## src/rtl/alu_result_display_pkg.sv

```systemverilog
// Shared definitions for the ALU result display: FSM states, product width
// and the active-low 7-segment patterns {g,f,e,d,c,b,a}.
package alu_result_display_pkg;

    localparam int unsigned P_W   = 12;
    localparam int unsigned BCD_W = 16;

    typedef enum logic [1:0] {
        IDLE   = 2'd0,
        SHIFT  = 2'd1,
        COMMIT = 2'd2
    } state_t;

    localparam logic [6:0] SEG_0     = 7'b1000000;
    localparam logic [6:0] SEG_1     = 7'b1111001;
    localparam logic [6:0] SEG_2     = 7'b0100100;
    localparam logic [6:0] SEG_3     = 7'b0110000;
    localparam logic [6:0] SEG_4     = 7'b0011001;
    localparam logic [6:0] SEG_5     = 7'b0010010;
    localparam logic [6:0] SEG_6     = 7'b0000010;
    localparam logic [6:0] SEG_7     = 7'b1111000;
    localparam logic [6:0] SEG_8     = 7'b0000000;
    localparam logic [6:0] SEG_9     = 7'b0010000;
    localparam logic [6:0] SEG_BLANK = 7'b1111111;

    // Codes 10..15 never come out of the converter; they decode to all-off.
    function automatic logic [6:0] seg_decode(input logic [3:0] nib);
        logic [6:0] seg;
        case (nib)
            4'd0:    seg = SEG_0;
            4'd1:    seg = SEG_1;
            4'd2:    seg = SEG_2;
            4'd3:    seg = SEG_3;
            4'd4:    seg = SEG_4;
            4'd5:    seg = SEG_5;
            4'd6:    seg = SEG_6;
            4'd7:    seg = SEG_7;
            4'd8:    seg = SEG_8;
            4'd9:    seg = SEG_9;
            default: seg = SEG_BLANK;
        endcase
        return seg;
    endfunction

endpackage

```

## src/rtl/alu_result_display_bin2bcd_serial.sv

```systemverilog
// Serial double-dabble converter: 12-bit binary to 4 BCD digits, one bit per
// clock, with registered busy/done and a committed result register.
module alu_result_display_bin2bcd_serial
    import alu_result_display_pkg::*;
(
    input  logic             clk,
    input  logic             rst_n,
    input  logic             start,
    input  logic [P_W-1:0]   din,
    output logic             busy,
    output logic             done,
    output logic [BCD_W-1:0] bcd
);

    state_t             state;
    logic [P_W-1:0]     shreg;
    logic [3:0]         cnt;
    logic [BCD_W-1:0]   scratch;
    logic [BCD_W-1:0]   adj;

    always_comb begin
        adj = scratch;
        for (int unsigned i = 0; i < 4; i++) begin
            if (scratch[4*i +: 4] >= 4'd5)
                adj[4*i +: 4] = scratch[4*i +: 4] + 4'd3;
        end
    end

    always_ff @(posedge clk or negedge rst_n) begin
        if (!rst_n) begin
            state   <= IDLE;
            shreg   <= '0;
            cnt     <= '0;
            scratch <= '0;
            busy    <= 1'b0;
            done    <= 1'b0;
            bcd     <= '0;
        end else begin
            done <= 1'b0;
            case (state)
                IDLE: begin
                    if (start) begin
                        shreg   <= din;
                        cnt     <= 4'(P_W);
                        scratch <= '0;
                        busy    <= 1'b1;
                        state   <= SHIFT;
                    end
                end
                SHIFT: begin
                    scratch <= {adj[BCD_W-2:0], shreg[P_W-1]};
                    shreg   <= shreg << 1;
                    cnt     <= cnt - 4'd1;
                    if (cnt == 4'd1)
                        state <= COMMIT;
                end
                COMMIT: begin
                    bcd   <= scratch;
                    done  <= 1'b1;
                    busy  <= 1'b0;
                    state <= IDLE;
                end
                default: state <= IDLE;
            endcase
        end
    end

endmodule

```

## src/rtl/alu_result_display.sv

```systemverilog
// Captures the multiplier product, converts it to BCD and scans the four
// digits onto a common-anode 7-segment display.
module alu_result_display
    import alu_result_display_pkg::*;
#(
    parameter int unsigned REFRESH_DIV = 50000,
    parameter bit          BLANK_LZ    = 1'b1
) (
    input  logic        CLK,
    input  logic        RST_N,
    input  logic [5:0]  M,
    input  logic [5:0]  OF,
    input  logic        LOAD,
    output logic        BUSY,
    output logic        DONE,
    output logic [15:0] BCD,
    output logic [3:0]  AN,
    output logic [6:0]  SEG
);

    localparam int unsigned PRE_W = $clog2(REFRESH_DIV);

    logic [PRE_W-1:0] pre_cnt;
    logic [1:0]       scan_idx;
    logic [1:0]       idx_next;
    logic             wrap;
    logic [3:0]       nib;
    logic             blank;
    logic [3:1]       lz;

    alu_result_display_bin2bcd_serial u_conv (
        .clk   (CLK),
        .rst_n (RST_N),
        .start (LOAD),
        .din   ({OF, M}),
        .busy  (BUSY),
        .done  (DONE),
        .bcd   (BCD)
    );

    // AN/SEG are computed from the next scan index so both registers move on
    // the same edge as the index itself.
    always_comb begin
        wrap     = (pre_cnt == PRE_W'(REFRESH_DIV - 1));
        idx_next = wrap ? scan_idx + 2'd1 : scan_idx;
        lz[3]    = (BCD[15:12] == 4'd0);
        lz[2]    = lz[3] && (BCD[11:8] == 4'd0);
        lz[1]    = lz[2] && (BCD[7:4] == 4'd0);
        nib      = BCD[3:0];
        blank    = 1'b0;
        case (idx_next)
            2'd0: nib = BCD[3:0];
            2'd1: begin nib = BCD[7:4];   blank = lz[1]; end
            2'd2: begin nib = BCD[11:8];  blank = lz[2]; end
            2'd3: begin nib = BCD[15:12]; blank = lz[3]; end
            default: nib = BCD[3:0];
        endcase
    end

    always_ff @(posedge CLK or negedge RST_N) begin
        if (!RST_N) begin
            pre_cnt  <= '0;
            scan_idx <= 2'd0;
            AN       <= 4'b1110;
            SEG      <= SEG_0;
        end else begin
            pre_cnt  <= wrap ? '0 : pre_cnt + 1'b1;
            scan_idx <= idx_next;
            AN       <= ~(4'b0001 << idx_next);
            SEG      <= (BLANK_LZ && blank) ? SEG_BLANK : seg_decode(nib);
        end
    end

endmodule

```

## config.mk

```make
export PLATFORM = asap7
export DESIGN_NAME = alu_result_display
export DESIGN_NICKNAME = d
export VERILOG_FILES = /design/src/rtl/alu_result_display_pkg.sv /design/src/rtl/alu_result_display_bin2bcd_serial.sv /design/src/rtl/alu_result_display.sv
export SDC_FILE = /design/constraint.sdc
export NUM_CORES = 1
export LEC_CHECK = 0
export BUFFER_PORTS_ARGS = -buffer_cell BUFx2_ASAP7_75t_R
export CAP_MARGIN = 15
export CORE_MARGIN = 1
export CORE_UTILIZATION = 30
export CORNER = WC
export CTS_BUF_LIST = BUFx8_ASAP7_75t_R BUFx16f_ASAP7_75t_R
export CTS_CLUSTER_DIAMETER = 50
export DETAILED_ROUTE_END_ITERATION = 8
export SYNTH_ARGS = -nofsm -noshare
export SYNTH_HDL_FRONTEND = slang
export SYNTH_SLANG_ARGS = --single-unit
```

## constraint.sdc

```tcl
# times in ps, capacitances in fF
create_clock -name CLK -period 779 [get_ports CLK]
set_input_delay 155.8 -clock CLK [delete_from_list [all_inputs] [get_ports CLK]]
set_output_delay 155.8 -clock CLK [all_outputs]
set_load 2 [all_outputs]
```

# [After elaboration in Yosys (flattened, before gate mapping)]
# Memory sizes are Yosys's and may differ from the RTL's.
# Index checks and enable logic that the tools add are counted.
[classes] addsub=7 magnitude_cmp=4 eq_ne=9 n_shift=1 mux=21 bitwise=1 reduce_logical=12
[op_table] operator="16-bit 2-to-1 mux" n=2
[op_table] operator="16-bit one-hot mux with 2 select lines" n=1
[op_table] operator="12-bit one-hot mux with 2 select lines" n=1
[op_table] operator="16-bit by 1-bit adder with 16-bit output (second input constant)" n=1
[op_table] operator="16-bit == test (second input constant)" n=1
[op_table] operator="4-bit by 3-bit greater-or-equal comparator with 1-bit output (second input constant)" n=4
[op_table] operator="4-bit 2-to-1 mux" n=4
[op_table] operator="4-bit one-hot mux with 4 select lines" n=1
[op_table] operator="4-bit by 2-bit adder with 4-bit output (second input constant)" n=3
[op_table] operator="4-bit zero test" n=3
[op_table] operator="12-bit 2-to-1 mux" n=1
[op_table] operator="4-bit one-hot mux with 2 select lines" n=1
[op_table] operator="7-bit 2-to-1 mux" n=1
[op_table] operator="2-bit == test (second input constant)" n=3
[op_table] operator="2-bit 2-to-1 mux" n=3
[op_table] operator="2-bit AND reduction" n=3
[op_table] operator="2-bit by 1-bit == test with 1-bit output (second input constant)" n=2
[op_table] operator="4-bit by 1-bit == test with 1-bit output (second input constant)" n=1
[op_table] operator="2-bit zero test" n=2
[op_table] operator="4-bit NOT" n=1
[op_table] operator="2-bit one-hot mux with 2 select lines" n=1
[op_table] operator="2-bit nonzero test" n=2
[op_table] operator="1-bit by 2-bit left shift with 4-bit output (first input constant)" n=1
[op_table] operator="4-bit by 1-bit subtractor with 4-bit output (second input constant)" n=1
[op_table] operator="9 further kinds" n=11
[word_totals] regBits=81 mem_bits_ro=112 in_bits=15 output_inout_bits=29 mem_count=1
[memory_table] name="(name not given)" words=16 width=7 rd=1 rd_clocked_by_memory_dff=0 wr=0 line="alu_result_display_pkg.sv:29" source="case (nib)"

# [Longest topological paths before layout]
# Gate-level depths: netlist of the first run.
# An unclocked memory read counts as a cell.
[depth] depth_word=6 depth_mapped=10 depth_no_buf=8

# [Modules after synthesis]
# A second synthesis of the first run with hierarchy kept.
[unflattened] cells_unflattened=462 hier_area_um2=66.587
[by_module_without_submodules] module="alu_result_display_bin2bcd_serial" instances=1 cells_each=275 area_each_um2=39.905 seq_area_each_um2=19.712
[by_module_without_submodules] module="alu_result_display" instances=1 cells_each=187 area_each_um2=26.681 seq_area_each_um2=10.993

# [Worst setup path before layout of the first run]
# No wires, ideal clock.
[synth_path] path_kind="register -> register" start="register pre_cnt[0]" end="register SEG[3]" setup_ps=35.4 arrival_time_ps=596.0 required_ps=743.6 setup_slack_ps=147.7 stages_incl_launch_ff=11 synth_period_minus_slack_ps=631.3 path_cell_list="DFFASRHQNx1 OR4x1 OR4x1 OR5x1 OA21x2 BUFx6f OA222x2 BUFx6f OR2x2 NAND2x1 AO221x2"
[synth_via] elab_chain_len=6 elab_cells_between_ends=10 classes_between="4 x eq/ne; 4 x mux; 1 x reduce/logical; 1 x memory"
[synth_rtl] item="start, declared" line="alu_result_display.sv:23" source="logic [PRE_W-1:0] pre_cnt;"
[synth_rtl] item="start signal, assigned" line="alu_result_display.sv:67" source="pre_cnt <= wrap ? '0 : pre_cnt + 1'b1;"
[synth_rtl] item="16-bit == test *" line="alu_result_display.sv:44" source="wrap = (pre_cnt == PRE_W'(REFRESH_DIV - 1));"
[synth_rtl] item="2-bit 2-to-1 mux *" line="alu_result_display.sv:45" source="idx_next = wrap ? scan_idx + 2'd1 : scan_idx;"
[synth_rtl] item="2-bit == test (tied with other cells)" line="alu_result_display.sv:51" source="case (idx_next)"
[synth_rtl] item="4-bit one-hot mux with 4 select lines" line="alu_result_display.sv:51"
[synth_rtl] item="memory read 16 x 7 bit"
[synth_rtl] item="7-bit 2-to-1 mux *" line="alu_result_display.sv:70" source="SEG <= (BLANK_LZ && blank) ? SEG_BLANK : seg_decode(nib);"
[synth_rtl] item="end signal, assigned" line="alu_result_display.sv:70"
[synth_rtl] item="end, declared" line="alu_result_display.sv:18" source="output logic [6:0] SEG"
# Mark *: on every way between the ends. The rest lies on a longest branch, timed or not.
# A chain may end at the register's enable or synchronous reset.

# [Worst setup path after layout of the first run]
# Ends and elaborated chain as after synthesis.

==> summary.md, run 1 <==
| Metric | Value |
|---|---|
| Status | complete, no violations |
| Final Cell Area | between 70 and 80 um^2 |
| Routed length on M4 | around 95 um |
| Die area | 267 um^2 |
| Slew margin rel. | 21.4% |
| Net switching power | around 0.16 mW |
| Vias in the first global route | about 3.8k |
| Gpl congestion | around 0.56 |
| Vias per Instance | 6.21 |
| Post-DP HPWL | approximately 810 um |
| Worst skew pair latency | ~80 ps |
| CP Capture Type | flip-flop |
| Yosys top cell area share | roughly 50% |
| Final Max Tran Viols | 0 |
| Remaining antenna violation count | 0 |
| Area delta synth->final | 15.7% |
| PD cells | around 5900 nW/um^2 |
| Number of remaining DRC errors | 0 |
| Die Ht | about 16 um |
| Lkg Pwr | 658 nW |
| TritonCTS buffer count | 9 |
| Combinational power share | between 40 and 50% |
| # diodes | 0 |
| Tightest Pin Transition | approximately 250 ps |
| Die extent in x | 16.3 um |
| Via count | 3913 |
| GR Util All Layers | between 5 and 6% |
| Max-Cap Viols | 0 |
| Worst Setup Path Type | reg -> reg |
| Sequential share of power | around two fifths |
| Post-synthesis register bit count | 81 |
| Post-route clock period utilization | ~83% |
| Post-CTS setup buffers | 0 |
| Synth Warn # | 1 |
| Worst-path clk slew | around 26 ps |
| FF-to-FF End | SEG[3] |
| FF-to-FF path depth | 8 |
| Post-cts resize count | 0 |
| Setup slack, reg-to-reg | around 130 ps |
| Routed length on M3 | 556 um |
| First-pass iteration count of the detailed router | 4 |
| Startpoint types | flip-flop |
| Post-synth top area cell | DFFASRHQNx1 |
| Hold-fix buffers, CTS | 0 |
| Largest cells by area after synthesis | DFFASRHQNx1 50%, NAND2x1 5.8%, OA21x2 4.5% |
| I/O Buffers | 43 |
| Worst Hold Class | reg -> reg |
| Avg Cell Area, Syn | around 0.15 um^2 |
| Synth cell types | 32 |
| Commonest cells after routing, fill and taps aside | 81 x DFFASRHQNx1, 81 x TIEHIx1, 56 x INVx1, 43 x BUFx2, 41 x NAND2x1 |
| WL/cell | between 1.5 and 2 um |
| Register area share after synthesis | ~50% |
| Cell-internal power | ~0.26 mW |
| Switching Share | between 30% and 40% |
| Detailed Route Iter0 Violations | approximately 110 |
| Crit-path max FO | 8 |
| RSZ-0062 raised after global routing | false |
| # rows | 52 |
| DP Area | between 60 and 70 um^2 |
| Worst VDD drop | around 1500 uV |
| Sink Count | ~80 |
| Clock Skew | approximately 5.5 ps |
| Core ar. | between 200 and 250 um^2 |
| Clock power share | 17.3% |
| Tmin final | around 650 ps |
| Nets@finish | approximately 540 |
| Endpoints failing setup | 0 |
| Setup_tns | 0 ps |
| Netlist Area Pre-Place | 61.7 um^2 |
| Longest Clk Path Bufs | 2 |
| First-pass GRT wire length | about 1.8 mm |
| Critical R2R Launch | pre_cnt[0] |
| Largest net degree at the start of global routing | 54 |
| Total wire length | 1.09 mm |
| Initial core utilization | between 30% and 40% |
| Max Fclk | ~1.5 GHz |
| Grt ovf | 0 |
| Crit path DAT | ~690 ps |
| I/O Pins | 44 |
| Critical Path RT | between 800 and 900 ps |
| Crit path to | SEG[3] |
| Layout filler cell count | roughly 1000 |
| Hold Fails Final Rpt | 0 |
| Htree depth | 3 |
| Crit path launch | pre_cnt[0] |
| M2 WL | around 420 um |
| Clock Root Buffer | BUFx8 |
| Cells after synthesis | roughly 420 |
| CTS tree | built |
| Share of layout cells above drive strength 1 | about 29% |
-- flip-flops by register name, summed over array words and instances (netlist names) --
name and flops:
pre_cnt 16, u_conv.bcd 16, scan_idx 2, u_conv.shreg 12
u_conv.scratch 16, SEG 7, u_conv.cnt 4, AN 4
u_conv.busy 1, u_conv.done 1, u_conv.state 2
-- worst max-delay path, cell delays in order (launching register included) --
cell and delay [ps]:
DFFASRHQNx1 121, OR4x1 89, OR4x1 79, OR5x1 88, OA21x2 45, OA222x2 77, OR2x2 52, NAND2x1 21
AO221x2 42
-- how the worst min path moves through the flow --
stage	from	endpoint	slack [ps]	cells after the start
floorplan	u_conv.shreg[10]	u_conv.shreg[10]	79	1
global placement	u_conv.shreg[10]	u_conv.shreg[10]	82	1
detailed placement	u_conv.shreg[6]	u_conv.shreg[6]	82	1
CTS	u_conv.shreg[8]	u_conv.shreg[8]	83	1
global route	u_conv.shreg[4]	u_conv.shreg[4]	85	1
finish	u_conv.shreg[2]	u_conv.shreg[2]	81	1
-- synth_stat cells, drive strengths merged --
| master | instances |
|---|---|
| AND2 | 17 |
| AND3 | 11 |
| AND4 | 5 |
| AO21 | 22 |
| AO22 | 1 |
| AO221 | 1 |
| AO32 | 4 |
| AOI21 | 14 |
| AOI22 | 1 |
| BUF | 31 |
| DFFASRHQN | 81 |
| INV | 57 |
| MAJ | 1 |
| NAND2 | 42 |
| NOR2 | 7 |
| NOR3 | 2 |
| OA21 | 27 |
| OA211 | 17 |
| OA222 | 4 |
| OA31 | 1 |
| OAI21 | 12 |
| OAI22 | 9 |
| OR2 | 7 |
| OR3 | 16 |
| OR4 | 7 |
| OR5 | 1 |
| TIEHI | 1 |
| XNOR2 | 10 |
| XOR2 | 6 |
-- metrics by stage --
step	hold slack, ps	worst slack (ps)	instances	utilization [%]	power [mW]
after floorplan	79.1	148	495	-	0.327
final	81.4	132	630	35.6	0.421
after global routing	85.0	113	630	35.6	0.441
after global placement	82.0	151	614	34.4	0.349
after detailed placement	82.3	134	614	34.4	0.352
after CTS	83.1	129	630	35.6	0.425
-- power by group through the flow --
| stage | Combinational (mW) | Sequential (mW) | Clock [mW] |
|---|---|---|---|
| 2_1_floorplan | 0.178 | 0.149 | 0 |
| 3_3_place_gp | 0.187 | 0.162 | 0 |
| 3_5_place_dp | 0.190 | 0.163 | 0 |
| 4_1_cts | 0.190 | 0.161 | 0.0744 |
| 5_1_grt | 0.200 | 0.164 | 0.0779 |
| 6_report | 0.188 | 0.161 | 0.0728 |
-- metal layers --
| layer | share of wire [%] | GRT usage (%) |
|---|---|---|
| M2 | 38 | 11.4 |
| M3 | 51 | 11.0 |
| M4 | 8.7 | 2.38 |
| M5 | 2.2 | 1.42 |
| M6 | 0 | 0 |
| M7 | 0 | 0 |
-- kinds of logic (layout without fill, tap and decap cells) --
kind of cell | Yosys count | count (layout) | share of synthesized area (%)
XOR/XNOR | 16 | 16 | 4.16
AND/OR/NAND/NOR | 115 | 115 | 17.0
AO/OA/AOI/OAI | 113 | 113 | 20.8
adder cells (fa/ha/maj) | 1 | 1 | 0.213
buffers and inverters | 88 | 119 | 8.08
other | 1 | 81 | 0.0709
flip-flops | 81 | 81 | 49.7
-- cell type report --
| class | instances | area [um^2] | share of cell area (%) |
|---|---|---|---|
| clock buffer | 9 | 1.57 | 2.20 |
| tie | 81 | 3.54 | 4.96 |
| tap | 104 | 3.03 | 4.25 |
| sequential | 81 | 30.7 | 43.0 |
| multi-input combinational | 245 | 26.0 | 36.4 |
| clock inverter | 7 | 0.671 | 0.939 |
| inverter | 57 | 2.51 | 3.51 |
| timing repair buffer | 46 | 3.40 | 4.76 |
(Power assumes the default switching activity.)
==> run 2, diff against run 1 <==
- clock period: 779 -> 650 ps (I/O delays scaled with it)
==> run 2 against run 1 <==
Net effect: total power up 19%; combinational power grew 20%; maximum frequency up 4.8%.
==> summary.md, run 2 (synthesis gave the netlist of run 1 again) <==
| Metric | Value |
|---|---|
| Status | complete, no violations |
| Worst hold path stage count | 1 |
| Tmin final | 617 ps |
| Crit-path slowest cell | DFFASRHQNx1 |
| Post-DP HPWL | around 790 um |
| TritonCTS buffer count | 9 |
| First-pass GRT wire length | 1.81 mm |
| Post-route clock period utilization | 94.9% |
| Die area | approximately 270 um^2 |
| Total wire length | between 1 and 1.5 mm |
| Nets@finish | approximately 540 |
| FF-to-FF path depth | 8 |
| Footprint of the multi-input gates | 26.0 um^2 |
| Longest Clk Path Bufs | 2 |
| Detailed Route Iter0 Violations | 86 |
| Htree depth | 3 |
| Final WS setup | 32.9 ps |
| Commonest cells after routing, fill and taps aside | 81 x DFFASRHQNx1, 81 x TIEHIx1, 56 x INVx1, 49 x BUFx2, 41 x NAND2x1 |
| Cell Count Post-Placement | 620 |
| Final Cell Area | slightly above 70 um^2 |
| Gpl congestion | just under 0.6 |
| Max Fclk | between 1.5 and 2 GHz |
| CP Cell Sequence | OR4x1 > OR4x1 > OR5x1 > OA21x2 > OA222x2 > OR2x2 > NAND2x1 > AO221x2 |
| RSZ-0062 raised after global routing | false |
| Hold Fails Final Rpt | 0 |
| Startpoint types | flip-flop |
| Largest net degree at the start of global routing | 53 |
| Crit path max-delay family | simple AND/OR/NAND/NOR gates |
| Tightest Pin Transition | around 250 ps |
| Biggest regs | pre_cnt x16, u_conv.bcd x16, u_conv.scratch x16 |
| Remaining antenna violation count | 0 |
| Slew margin rel. | between 20 and 25% |
| Worst VDD drop | about 2000 uV |
| # rows | 52 |
| CP max stage delay | between 90 and 100 ps |
| PD cells | 6980 nW/um^2 |
| Crit-path max FO | 8 |
| I/O Pins | 44 |
| Setup_tns | 0 ps |
| Critical Path RT | about 700 ps |
| Layout filler cell count | 954 |
| Worst Hold Class | reg -> reg |
| Number of remaining DRC errors | 0 |
| Storage cell area | between 30 and 40 um^2 |
| Post-route non-filler standard cell count | ~640 |
| Core ar. | ~200 um^2 |
| Vias in the first global route | approximately 3.7k |
| Die Ht | 16.3 um |
| WP buf/inv | 0 |
| Worst Setup Path Type | reg -> reg |
| Final Max Tran Viols | 0 |
| Crit path DAT | about 660 ps |
| Vias per Instance | 6.24 |
| Die extent in x | around 16 um |
| Clock Root Buffer | BUFx8 |
| Lkg Pwr | roughly 670 nW |
| WL/cell | roughly 1.7 um |
| Cell count along the critical path | 8 |
| Sink Count | about 80 |
| Setup slack, reg-to-reg | ~33 ps |
| I/O Buffers | 43 |
| Post-CTS setup buffers | 0 |
| Share of layout cells above drive strength 1 | just over 30% |
| Area delta synth->final | 16.4% |
| CTS tree | built |
| Worst-path clk slew | around 25 ps |
| Hold-fix buffers, CTS | 0 |
| Worst skew pair latency | a little under 80 ps |
| Max-Cap Viols | 0 |
| GR Util All Layers | roughly 5.2% |
| Via count | about 4.0k |
| Endpoints failing setup | 0 |
| Grt ovf | 0 |
| # diodes | 0 |
| Post-cts resize count | 0 |
| Most Frequent Cell on Critical Path | OR4x1 |
| Hold_ws | roughly 83 ps |
| Pre-CTS WS | between 30 and 40 ps |
| CP Capture Type | flip-flop |
| First-pass iteration count of the detailed router | 3 |
| Initial core utilization | 30.7% |
| Clock Skew | 4.86 ps |
| DP Area | between 60 and 70 um^2 |
-- run 2: cell count changes in the layout (fill, tap and decap cells not counted), sizes merged --
cell  delta
BUF      +6
-- run 2: routing by layer --
layer | GRT usage [%] | up-vias | wire length, um
M1 | - | 1523 | -
M2 | 11.5 | 2278 | 431
M3 | 10.5 | 148 | 548
M4 | 2.29 | 21 | 92
M5 | 1.15 | 0 | 16
M6 | 0 | 0 | 0
M7 | 0 | - | 0
-- run 2: final timing paths --
path	from	endpoint
max reg2reg	pre_cnt[3]	SEG[3]
max in group asynchronous	RST_N	u_conv.bcd[6]
min reg2reg	u_conv.shreg[10]	u_conv.shreg[10]
min	u_conv.shreg[10]	u_conv.shreg[10]
min in group asynchronous	RST_N	SEG[1]
max	pre_cnt[3]	SEG[3]
-- run 2: report_power, final --
| group | internal, mW | switching [mW] | leakage [nW] |
|---|---|---|---|
| combinational | 0.118 | 0.108 | 451 |
| clock | 0.0405 | 0.0428 | 38.2 |
| sequential | 0.153 | 0.0382 | 179 |
| total | 0.312 | 0.189 | 669 |
-- run 2: layout make-up --
| type | count | share of cell area [%] |
|---|---|---|
| Clock buffer | 9 | 2.19 |
| Clock inverter | 7 | 0.771 |
| Inverter | 57 | 3.49 |
| Multi-Input combinational cell | 245 | 36.2 |
| Sequential cell | 81 | 42.7 |
| Tap cell | 104 | 4.22 |
| Tie cell | 81 | 4.93 |
| Timing Repair Buffer | 52 | 5.46 |
-- run 2: per-stage QoR --
stage	utilization, %	total power, mW
floorplan	-	0.392
global placement	34.7	0.418
detailed placement	34.7	0.422
CTS	35.8	0.505
global route	35.8	0.524
finish	35.8	0.501
-- run 2: worst register-to-register path, stage delays in order, from the launching register on --
cell and delay [ps]:
DFFASRHQNx1 100, OR4x1 85, OR4x1 79, OR5x1 87, OA21x2 45, OA222x2 77, OR2x2 52, NAND2x1 21
AO221x2 41
==> run 3, diff against run 2 <==
- clock period: 650 -> 610 ps (I/O delays scaled with it)
==> run 3 against run 2 <==
Net effect: clock power up 17%; die area unchanged; total power up 8.3%; combinational power up 7%; worst setup slack worse by 17 ps; final cell count up 0.63%; register-to-register slack worse by 17 ps; global-route usage up 0.059 points; count of clock-buffer cells in the layout up 4; first-iteration DRC count down 13%; sequential power up 7%; maximum frequency up 3.9%; largest cell class unchanged.
==> summary.md, run 3 (synthesis gave the netlist of run 1 again) <==
| Metric | Value |
|---|---|
| WP buf/inv | 0 |
| Remaining antenna violation count | 0 |
| Detailed Route Iter0 Violations | 75 |
| Clock power share | between 10% and 20% |
| Routed length on M3 | 557 um |
| Sink Count | 81 |
| Largest net degree at the start of global routing | 50 |
| Lkg Pwr | a little under 700 nW |
| Post-DP HPWL | about 800 um |
| CP Cell Sequence | OR4x1 > OR4x1 > OR5x1 > OA21x2 > OA222x2 > NAND2x2 > AO21x1 > AO221x2 |
| Top layer in use | M5 |
| # rows | 52 |
| Clock Skew | between 4 and 5 ps |
| Core ar. | about 200 um^2 |
| Area delta synth->final | 17.3% |
| Cell-internal power | ~0.35 mW |
| Die area | ~270 um^2 |
| Startpoint types | flip-flop |
| PD cells | 7500 nW/um^2 |
| First-pass GRT wire length | roughly 1.8 mm |
| Commonest cells after routing, fill and taps aside | 81 x DFFASRHQNx1, 81 x TIEHIx1, 57 x INVx1, 52 x BUFx2, 41 x NAND2x1 |
| TritonCTS buffer count | 9 |
| RSZ-0062 raised after global routing | false |
| Sequential share of power | approximately 38% |
| GR Util All Layers | between 5 and 6% |
| CP max stage delay | around 97 ps |
| WL/cell | between 1.5 and 2 um |
| Vias per Instance | 6.20 |
| Die extent in x | ~16 um |
| Worst-path clk slew | ~23 ps |
| Hold path start | M[0] |
| Die Ht | 16.3 um |
| Vias in the first global route | 3625 |
| CP Capture Type | flip-flop |
| Slew margin rel. | ~25% |
| Status | complete, no violations |
| I/O Buffers | 43 |
| Combinational power share | around 44% |
| Final Max Tran Viols | 0 |
| FF-to-FF End | SEG[3] |
| Critical R2R Launch | pre_cnt[3] |
| Htree depth | 3 |
| M2 WL | 425 um |
| Hold_ws | 77.2 ps |
| # diodes | 0 |
| Post-route non-filler standard cell count | 640 |
| Max-Cap Viols | 0 |
| Nets@finish | roughly 550 |
| Initial core utilization | about 30% |
| Worst hold path stage count | 2 |
| Tmin final | between 500 and 600 ps |
| Layout filler cell count | between 900 and 1k |
| Number of remaining DRC errors | 0 |
| FF-to-FF path depth | 8 |
| Routed length on M4 | between 90 and 100 um |
| Longest Clk Path Bufs | 2 |
| Worst VDD drop | 2120 uV |
| Crit path max-delay family | simple AND/OR/NAND/NOR gates |
| Critical Path RT | between 600 and 700 ps |
| Worst Setup Path Type | reg -> reg |
| Cell Count Post-Placement | about 620 |
| Share of layout cells above drive strength 1 | a little under a third |
| Crit path DAT | about 640 ps |
| Final Core Density | a little over a third |
| Clock Root Buffer | BUFx8 |
| Endpoints failing setup | 0 |
| Worst skew pair latency | ~76 ps |
| Switching Share | 36.2% |
| Crit-path slowest cell | DFFASRHQNx1 |
| Post-cts resize count | 0 |
| Post-route clock period utilization | 97.4% |
| Total wire length | between 1 and 1.5 mm |
| Most Frequent Cell on Critical Path | OR4x1 |
| WHS Endpoint | u_conv.shreg[0] |
| Worst Hold Class | in -> reg |
| Net switching power | 0.196 mW |
| First-pass iteration count of the detailed router | 4 |
| Crit-path max FO | 8 |
| Max Fclk | approximately 1.7 GHz |
| Grt ovf | 0 |
| Gpl congestion | 0.555 |
| Via count | 3966 |
| Setup slack, reg-to-reg | roughly 16 ps |
| Hold Fails Final Rpt | 0 |
| I/O Pins | 44 |
| Biggest regs | pre_cnt x16, u_conv.bcd x16, u_conv.scratch x16 |
| Tightest Pin Transition | roughly 240 ps |
| CTS tree | built |
run 3: what timing repair did:
action	in CTS	in global routing
setup buffers	0	2
hold buffers	0	0
endpoints found under the setup margin	0	2
run 3: stage by stage:
step	worst slack [ps]	total power, mW	area [um^2]	TNS, ps
2_1_floorplan	-9.84	0.418	65.2	-16.9
3_3_place_gp	27.1	0.446	69.8	0
3_5_place_dp	17.5	0.450	69.8	0
4_1_cts	15.6	0.548	72.3	0
5_1_grt	3.96	0.567	72.4	0
6_report	16.1	0.543	72.4	0
run 3: worst max-delay path by stage:
stage,start,end,cells after the start
detailed placement,pre_cnt[1],SEG[3],8
global placement,pre_cnt[3],SEG[3],8
finish,pre_cnt[3],SEG[3],8
CTS,pre_cnt[2],SEG[3],8
floorplan,pre_cnt[0],SEG[3],10
global route,pre_cnt[3],SEG[3],8
run 3: final cells by class:
| cell class | count | area (um^2) | share of cell area [%] |
|---|---|---|---|
| sequential | 81 | 30.7 | 42.4 |
| multi-input combinational | 245 | 26.0 | 35.9 |
| clock inverter | 3 | 0.160 | 0.221 |
| inverter | 57 | 2.51 | 3.46 |
| timing repair buffer | 56 | 4.20 | 5.80 |
| tie | 81 | 3.54 | 4.89 |
| clock buffer | 13 | 2.27 | 3.14 |
| tap | 104 | 3.03 | 4.19 |
run 3: routing by layer:
| metal | vias up | global-route usage [%] |
|---|---|---|
| M1 | 1531 | - |
| M2 | 2262 | 11.6 |
| M3 | 146 | 10.5 |
| M4 | 27 | 2.35 |
| M5 | 0 | 1.32 |
| M6 | 0 | 0 |
| M7 | - | 0 |
run 3: power by group through the flow:
stage / Sequential (mW) / Combinational, mW / Clock (mW)
2_1_floorplan: 0.190 / 0.228 / 0
3_3_place_gp: 0.206 / 0.240 / 0
3_5_place_dp: 0.207 / 0.243 / 0
4_1_cts: 0.205 / 0.243 / 0.100
5_1_grt: 0.208 / 0.255 / 0.104
6_report: 0.205 / 0.241 / 0.0975
